File: src/rtl/mux_nx1_stream_if.sv
// Stream bundle for mux_nx1_stream.
// Carries the N input channels (select, data, valid, ready back) and the single
// registered output channel (data, channel id, valid, ready in).
//   master : the surrounding producers/consumer; drives i_*, observes o_*
//   slave  : the multiplexer itself; observes i_*, drives o_*
interface mux_nx1_stream_if #(
  parameter int unsigned DATA_WIDTH = 32,
  parameter int unsigned NUM_CH     = 3
);
  localparam int unsigned SEL_W = $clog2(NUM_CH);

  logic [SEL_W-1:0]             i_sel;
  logic [NUM_CH*DATA_WIDTH-1:0] i_data;
  logic [NUM_CH-1:0]            i_valid;
  logic [NUM_CH-1:0]            o_in_ready;
  logic [DATA_WIDTH-1:0]        o_data;
  logic [SEL_W-1:0]             o_ch;
  logic                         o_valid;
  logic                         i_ready;

  modport master (
    output i_sel, i_data, i_valid, i_ready,
    input  o_in_ready, o_data, o_ch, o_valid
  );

  modport slave (
    input  i_sel, i_data, i_valid, i_ready,
    output o_in_ready, o_data, o_ch, o_valid
  );
endinterface

File: src/rtl/mux_nx1_stream.sv
// N-to-1 stream multiplexer with a single registered output stage.
// Channel choice is explicit (i_sel) when RR_MODE=0, or round-robin among the
// valid channels when RR_MODE=1. The output register holds each beat until the
// consumer takes it; a new beat may be captured in the same cycle as an accept.
// Ports:
//   i_clk    clock, rising edge
//   i_rst_n  asynchronous active-low reset
//   bus      slave side of mux_nx1_stream_if:
//              i_sel, i_data, i_valid, i_ready in;
//              o_in_ready, o_data, o_ch, o_valid out
module mux_nx1_stream #(
  parameter int unsigned DATA_WIDTH = 32,
  parameter int unsigned NUM_CH     = 3,
  parameter bit          RR_MODE    = 1'b0
) (
  input logic                i_clk,
  input logic                i_rst_n,
  mux_nx1_stream_if.slave    bus
);

  localparam int unsigned SEL_W = $clog2(NUM_CH);

  logic [DATA_WIDTH-1:0] ch_data [NUM_CH];

  logic                  valid_q, valid_d;
  logic [DATA_WIDTH-1:0] data_q,  data_d;
  logic [SEL_W-1:0]      ch_q,    ch_d;
  // Last granted channel; the search for the next grant starts just after it.
  logic [SEL_W-1:0]      ptr_q,   ptr_d;

  logic                  space;
  logic                  grant_vld;
  logic [SEL_W-1:0]      grant_idx;
  logic [NUM_CH-1:0]     in_ready;
  logic                  xfer_in;
  logic                  accept_out;

  for (genvar k = 0; k < NUM_CH; k++) begin : g_unpack
    assign ch_data[k] = bus.i_data[k*DATA_WIDTH +: DATA_WIDTH];
  end

  // Register is free if empty, or if its beat leaves this cycle.
  assign space      = ~valid_q | bus.i_ready;
  assign accept_out = valid_q & bus.i_ready;

  always_comb begin : p_grant
    int unsigned      idx;
    logic [SEL_W-1:0] cand;
    grant_vld = 1'b0;
    grant_idx = '0;
    idx       = 0;
    cand      = '0;
    if (RR_MODE) begin
      // First valid channel at ptr+1, ptr+2, ... wrapping; ptr itself is last.
      for (int unsigned off = 1; off <= NUM_CH; off++) begin
        idx  = (32'(ptr_q) + off) % NUM_CH;
        cand = SEL_W'(idx);
        if (!grant_vld && bus.i_valid[cand]) begin
          grant_vld = 1'b1;
          grant_idx = cand;
        end
      end
    end else begin
      // Out-of-range selects fall back to channel 0.
      grant_vld = 1'b1;
      if (32'(bus.i_sel) < NUM_CH) begin
        grant_idx = bus.i_sel;
      end
    end
  end

  always_comb begin
    in_ready = '0;
    if (grant_vld) begin
      in_ready[grant_idx] = space;
    end
  end

  assign xfer_in = grant_vld & bus.i_valid[grant_idx] & space;

  always_comb begin
    valid_d = valid_q;
    data_d  = data_q;
    ch_d    = ch_q;
    ptr_d   = ptr_q;
    if (xfer_in) begin
      valid_d = 1'b1;
      data_d  = ch_data[grant_idx];
      ch_d    = grant_idx;
      if (RR_MODE) begin
        ptr_d = grant_idx;
      end
    end else if (accept_out) begin
      // Data and channel id are left as-is; only the valid flag drops.
      valid_d = 1'b0;
    end
  end

  always_ff @(posedge i_clk or negedge i_rst_n) begin
    if (!i_rst_n) begin
      valid_q <= 1'b0;
      data_q  <= '0;
      ch_q    <= '0;
      ptr_q   <= SEL_W'(NUM_CH - 1);
    end else begin
      valid_q <= valid_d;
      data_q  <= data_d;
      ch_q    <= ch_d;
      ptr_q   <= ptr_d;
    end
  end

  assign bus.o_in_ready = in_ready;
  assign bus.o_valid    = valid_q;
  assign bus.o_data     = data_q;
  assign bus.o_ch       = ch_q;

endmodule

File: src/flat_wrapper.sv
// flat-port wrapper written by rule: the top's interface ports become plain ports
module mux_nx1_stream_flat 
#(
  parameter int unsigned DATA_WIDTH = 32,
  parameter int unsigned NUM_CH     = 3,
  parameter bit          RR_MODE    = 1'b0
)
  (i_clk, i_rst_n, bus_i_sel, bus_i_data, bus_i_valid, bus_i_ready, bus_o_in_ready, bus_o_data, bus_o_ch, bus_o_valid);
  mux_nx1_stream_if #(.DATA_WIDTH(DATA_WIDTH), .NUM_CH(NUM_CH)) bus_i ();
  input logic i_clk;
  input logic i_rst_n;
  input wire logic [$bits(bus_i.i_sel)-1:0] bus_i_sel;
  input wire logic [$bits(bus_i.i_data)-1:0] bus_i_data;
  input wire logic [$bits(bus_i.i_valid)-1:0] bus_i_valid;
  input wire logic [$bits(bus_i.i_ready)-1:0] bus_i_ready;
  output wire logic [$bits(bus_i.o_in_ready)-1:0] bus_o_in_ready;
  output wire logic [$bits(bus_i.o_data)-1:0] bus_o_data;
  output wire logic [$bits(bus_i.o_ch)-1:0] bus_o_ch;
  output wire logic [$bits(bus_i.o_valid)-1:0] bus_o_valid;
  assign bus_i.i_sel = bus_i_sel;
  assign bus_i.i_data = bus_i_data;
  assign bus_i.i_valid = bus_i_valid;
  assign bus_i.i_ready = bus_i_ready;
  assign bus_o_in_ready = bus_i.o_in_ready;
  assign bus_o_data = bus_i.o_data;
  assign bus_o_ch = bus_i.o_ch;
  assign bus_o_valid = bus_i.o_valid;
  mux_nx1_stream #(.DATA_WIDTH(DATA_WIDTH), .NUM_CH(NUM_CH), .RR_MODE(RR_MODE)) u_core (.i_clk(i_clk), .i_rst_n(i_rst_n), .bus(bus_i));
endmodule
File: config.mk
export PLATFORM = ihp-sg13g2
export DESIGN_NAME = mux_nx1_stream_flat
export DESIGN_NICKNAME = d
export VERILOG_FILES = /design/src/rtl/mux_nx1_stream_if.sv /design/src/rtl/mux_nx1_stream.sv /design/src/flat_wrapper.sv
export SDC_FILE = /design/constraint.sdc
export NUM_CORES = 1
export LEC_CHECK = 0
export ABC_CLOCK_PERIOD_IN_PS = 1200
export BUFFER_PORTS_ARGS = -buffer_cell sg13g2_buf_2
export CORE_MARGIN = 24
export CORE_UTILIZATION = 48
export CTS_BUF_LIST = sg13g2_buf_4 sg13g2_buf_8 sg13g2_buf_16
export CTS_CLUSTER_DIAMETER = 80
export DETAILED_ROUTE_END_ITERATION = 6
export GPL_ROUTABILITY_DRIVEN = 0
export GPL_TIMING_DRIVEN = 0
export MAX_ROUTING_LAYER = Metal4
export PLACE_DENSITY_LB_ADDON = 0.15
export SLEW_MARGIN = 40
export SYNTH_ARGS = -nofsm -noshare
export SYNTH_HDL_FRONTEND = slang
export SYNTH_SLANG_ARGS = --single-unit
File: constraint.sdc
create_clock -name i_clk -period 1.2 [get_ports i_clk]
set_input_delay 0.12 -clock i_clk [delete_from_list [all_inputs] [get_ports i_clk]]
set_output_delay 0.12 -clock i_clk [all_outputs]
set_load 0.005 [all_outputs]
* Yosys cells after proc, flatten, opt, wreduce, memory -nomap -nowiden
Index checks and enable logic that the tools add are counted.
** Word-level totals
- Register bits :: 35
- Input bits :: 104
- Output and inout bits :: 38
- Word-level logic and storage cells :: 25
** Operators by class
- Order comparisons :: 4
- Multiplexer cells :: 10
- Bitwise logic cells :: 6
- Reductions and logical operators :: 2
** Operators with widths (number)
- 32-bit binary-select mux with 2-bit select :: 1
- 32-bit two-way mux :: 2
- 1-bit two-way mux :: 4
- 3-bit bitwise AND :: 1
- 3-bit >= comparator (second input constant) :: 1
- 2-bit by 3-bit less-than comparator with 1-bit output (second input constant) :: 1
- 2-bit inverter with 3-bit output :: 1
- 1-bit bitwise AND :: 2
- 1-bit binary-select mux with 2-bit select :: 1
- 1-bit demux with 2-bit select :: 1
- 2-bit by 1-bit >= comparator with 1-bit output (second input constant) :: 1
- 2-bit less-than comparator (second input constant) :: 1
- 2-bit two-way mux :: 1
- 2-bit nonzero test :: 1
- 1-bit logical AND :: 1
- 1-bit inverter :: 1
- 1-bit bitwise OR :: 1

* Logic depth before layout (Yosys ltp)
- Depth after elaboration :: 7
- Depth in mapped cells :: 7
- Gate-level depth less buffers :: 4

* Worst setup path before layout
No wires, ideal clock.
- Kind :: input to register
- Start point :: input port bus_i_sel[1]
- End point :: register u_core.data_q[0], in the netlist u_core.bus.o_data[0]
- Setup time :: 122 ps
- Data arrival time :: 866 ps
- Required time :: 1078 ps
- Setup slack :: 212 ps
- Stages on the path :: 7
- Buffers on the path :: 3
- Cell sequence :: buf_8 mux2_1 nand3_1 o21ai_1 buf_8 buf_16 mux2_1
** Between the ends
- Longest elaborated chain between the ends :: 6
- Elaborated cells on any way between the ends :: 9
- Those cells by class :: 1 x order compare; 6 x mux; 2 x bitwise
** Ends and longest elaborated chain
- from (decl) :: RTL line flat_wrapper.sv:12 : input wire logic [$bits(bus_i.i_sel)-1:0] bus_i_sel;
- 2-bit less-than comparator :: RTL line mux_nx1_stream.sv:66 : if (32'(bus.i_sel) < NUM_CH) begin
- 2-bit two-way mux * :: RTL line mux_nx1_stream.sv:66
- 2-bit inverter with 3-bit output (not written as such) :: RTL line mux_nx1_stream.sv:88 : data_d = ch_data[grant_idx];
- 32-bit binary-select mux with 2-bit select :: RTL line mux_nx1_stream.sv:88
- 32-bit two-way mux (not written as such) (2 in a row) :: RTL line mux_nx1_stream.sv:88
- to (signal assigned) :: RTL line mux_nx1_stream.sv:107 : data_q <= data_d;
- to (decl) :: RTL line mux_nx1_stream.sv:26 : logic [DATA_WIDTH-1:0] data_q, data_d;
Mark *: on every way between the ends. The rest lies on a longest branch, timed or not. The select of a mux whose other input is x is not followed.
A chain may end at the register's enable or synchronous reset.

* Worst setup path in the final report
- Start point :: input port bus_i_sel[1]
- End point :: output port bus_o_in_ready[0]
** Between the ends
- Longest elaborated chain between the ends :: 7
- Elaborated cells on any way between the ends :: 8
- Those cells by class :: 3 x order compare; 3 x mux; 1 x bitwise; 1 x reduce/logical
** Ends and longest elaborated chain
- 2-bit less-than comparator :: RTL line mux_nx1_stream.sv:66
- 2-bit two-way mux * :: RTL line mux_nx1_stream.sv:66
- 2-bit by 3-bit less-than comparator with 1-bit output (not written as such) / 2-bit by 1-bit >= comparator with 1-bit output (equally long branches) :: RTL line mux_nx1_stream.sv:75 : in_ready[grant_idx] = space;
- 1-bit logical AND (not written as such) :: RTL line mux_nx1_stream.sv:75
- 1-bit two-way mux (not written as such) :: RTL line mux_nx1_stream.sv:75
- 1-bit demux with 2-bit select * :: RTL line mux_nx1_stream.sv:75
- 3-bit bitwise AND (no source line) *
- to (decl) :: RTL line flat_wrapper.sv:16 : output wire logic [$bits(bus_i.o_in_ready)-1:0] bus_o_in_ready;
Mark *: on every way between the ends. The rest lies on a longest branch, timed or not.

==> results.py <==
metrics = {
    "outcome": {
        "outcome": "completed",
    },
    "placement": {
        "dp.cells": 442,
        "dp_hpwl_um": 11180,
        "io_buffers": 139,
        "place_area_sq_um": 6002,
    },
    "clocking": {
        "clk_path_buf_depth": 2,
        "insertion_delay_ns": 0.22,
        "cts.htree.levels": 3,
        "cts.sinks": 35,
        "numCtsBuffers": 9,
        "cts_tree": "built",
        "ctsHoldBuffers": 0,
        "clkTransAtPathRegs_ns": 0.04,
        "cts-root-buf": "buf_4",
    },
    "synth": {
        "synth_cell_types": 19,
        "yosys.area.top_type": "dfrbpq_1",
        "ys_warn_count": 1,
        "synth.top_cells.by_area": "dfrbpq_1 38%, mux2_1 26%, a21oi_1 7.4%",
        "yosysSeqAreaShare_pct": 37.72,
        "synthesis.nets": 380,
        "synth.avg_cell_area_sq_um": 16.47,
        "syn_area_sq_um": 4545,
        "synth_seq_cells": 35,
        "syn-instance-count": 276,
        "synth_top_area_share_pct": 37.72,
    },
    "worst_setup_path": {
        "critPathLaunchType": "input pin",
        "path_max_fanout": 8,
        "cp.required_ns": 1.08,
        "path_class": "input pin to primary output",
        "crit_path_end_kind": "primary output",
        "crit_arrival_ns": 1.03,
    },
    "global_route": {
        "grtUsageTotal_pct": 11.46,
        "grt_start_max_net_pins": 9,
        "grt_pass1_vias": 2756,
        "grt_pass1_wl_um": 19290,
        "grt_antenna_before_repair": 0,
        "grt_overflow": 0,
    },
    "timing": {
        "period_minus_slack_ns": 1.154,
        "setup_viol": 0,
        "relSlewSlack_pct": 89.79,
        "fmax_mhz": 866.7,
        "rsz0062_at_grt": "no",
        "setup_tns_ns": 0,
        "final_hold_viol_count": 0,
        "period_share_pct": 96.15,
        "drv_fanout": 0,
        "tightest_slew_ns": 0.2560,
        "maxSlewViolCount": 0,
        "whs_ns": 0.1072,
        "worst_clock_skew_ns": 0.003330,
    },
    "detailed_routing": {
        "drt_iter0_markers": 168,
        "ant_nets": 0,
        "drcViolationCount": 0,
        "drtPass1Iterations": 4,
        "wl_per_cell_um": 28.72,
        "viasPerCell": 5.541,
        "drt_wl_total_um": 13150,
        "vias": 2538,
    },
    "floorplan": {
        "start_util_pct": 49.60,
        "core_area_sq_um": 9163,
        "die_x_um": 145.3,
        "io_pins": 142,
        "tap_cells": 0,
        "row_count": 25,
        "dieArea_sq_um": 21120,
        "die_h_um": 145.3,
    },
    "min_path": {
        "hold_class": "input pin to flip-flop",
    },
    "power_and_ir_drop": {
        "p_leak_uw": 0.2269,
        "power_uw": 3557,
        "cellPowerDensity_nw_per_um2": 570.8,
        "ir_drop_mv": 10.36,
    },
    "final_layout": {
        "drive_above_1_share_pct": 36.24,
        "final_common_cell": "buf_2",
        "nNetsFinal": 559,
        "area_growth_pct": 37.09,
        "layout_common_cells": "145 x buf_2, 66 x mux2_1, 37 x a21oi_1",
        "antennaDiodeCount": 0,
        "design_area_sq_um": 6231,
        "fillerInstances": 476,
        "final_cells": 458,
    },
    "flow_run": {
        "cap_viol_max_count": 0,
    },
}
worst max-delay path: stages:
cell,delay [ns]
buf_8,0.06
buf_4,0.09
buf_4,0.11
buf_2,0.10
buf_4,0.12
buf_2,0.11
buf_8,0.09
a21oi_1,0.06
nor2b_1,0.08
buf_2,0.08
cells by family after synthesis:
family | count (synthesis) | synth area share [%]
AO/OA/AOI/OAI | 71 | 14.21
flip-flops | 35 | 37.72
AND/OR/NAND/NOR | 78 | 14.09
buffers and inverters | 26 | 7.625
multiplexers | 66 | 26.35
power breakdown:
part | total [uW] | switching, uW | internal [uW]
clock network | 570 | 283 | 287
logic | 967 | 377 | 590
registers | 2020 | 94.7 | 1920
total | 3560 | 754 | 2800
repair_timing:
action | 4_1_cts | 5_1_grt
gates resized for setup | 10 | 5
pin swaps | 1 | 2
setup endpoints to repair | 27 | 26
gates cloned | 0 | 0
setup buffers | 1 | 1
through the flow:
stage | setup WS, ns | utilization (%)
6_report | 0.04617 | 68.00
5_1_grt | 0.005649 | 68.00
4_1_cts | 0.02302 | 67.62
3_5_place_dp | -0.3173 | 65.51
3_3_place_gp | 0.1179 | 63.37
2_1_floorplan | 0.2119 | -
path summary, 6_finish.rpt:
check | from | to | slack (ns) | cells after the start
max in group asynchronous | i_rst_n | u_core.bus.o_data[19]$_DFFE_PN0P_ | 0.40 | 4
setup reg to reg | u_core.bus.o_valid$_DFFE_PN0P_ | u_core.bus.o_data[13]$_DFFE_PN0P_ | 0.09 | 7
hold reg to reg | u_core.bus.o_data[22]$_DFFE_PN0P_ | u_core.bus.o_data[22]$_DFFE_PN0P_ | 0.32 | 1
min in group asynchronous | i_rst_n | u_core.bus.o_data[30]$_DFFE_PN0P_ | 0.20 | 2
setup / recovery | bus_i_sel[1] | bus_o_in_ready[0] | 0.05 | 10
hold / removal | bus_i_valid[2] | u_core.bus.o_ch[1]$_DFFE_PN0P_ | 0.11 | 3
sequential cells by signal, indices dropped and copies added, names as in the netlist:
signal and flops:
u_core.bus.o_valid 1, u_core.bus.o_data 32, u_core.bus.o_ch 2
synthesized netlist by cell type:
cell	count
buf_2	4
a21oi_1	37
buf_16	3
mux2_1	66
or2_1	1
dfrbpq_1	35
buf_4	1
buf_1	14
nand2b_1	33
nor3_1	1
nand3_1	1
nor2b_1	4
nor2_1	36
a22oi_1	1
inv_1	2
o21ai_1	33
and2_1	1
nand2_1	1
buf_8	2
per-layer routing:
metal	global-route usage [%]	routed length, um
Metal5	-	0
Metal2	20.83	7049
Metal4	0	187
Metal3	13.05	5915
cell type report:
cell class                 instances  area (sq um)  share of cell area (%)
clock inverter                     5         27.22                  0.4368
timing repair buffer             168          1528                   24.52
clock buffer                       9         130.6                   2.097
inverter                           2         10.89                  0.1747
buffer                            24         335.7                   5.387
multi-input combinational        215          2484                   39.87
sequential                        35          1715                   27.52
(Power assumes the default switching activity.)
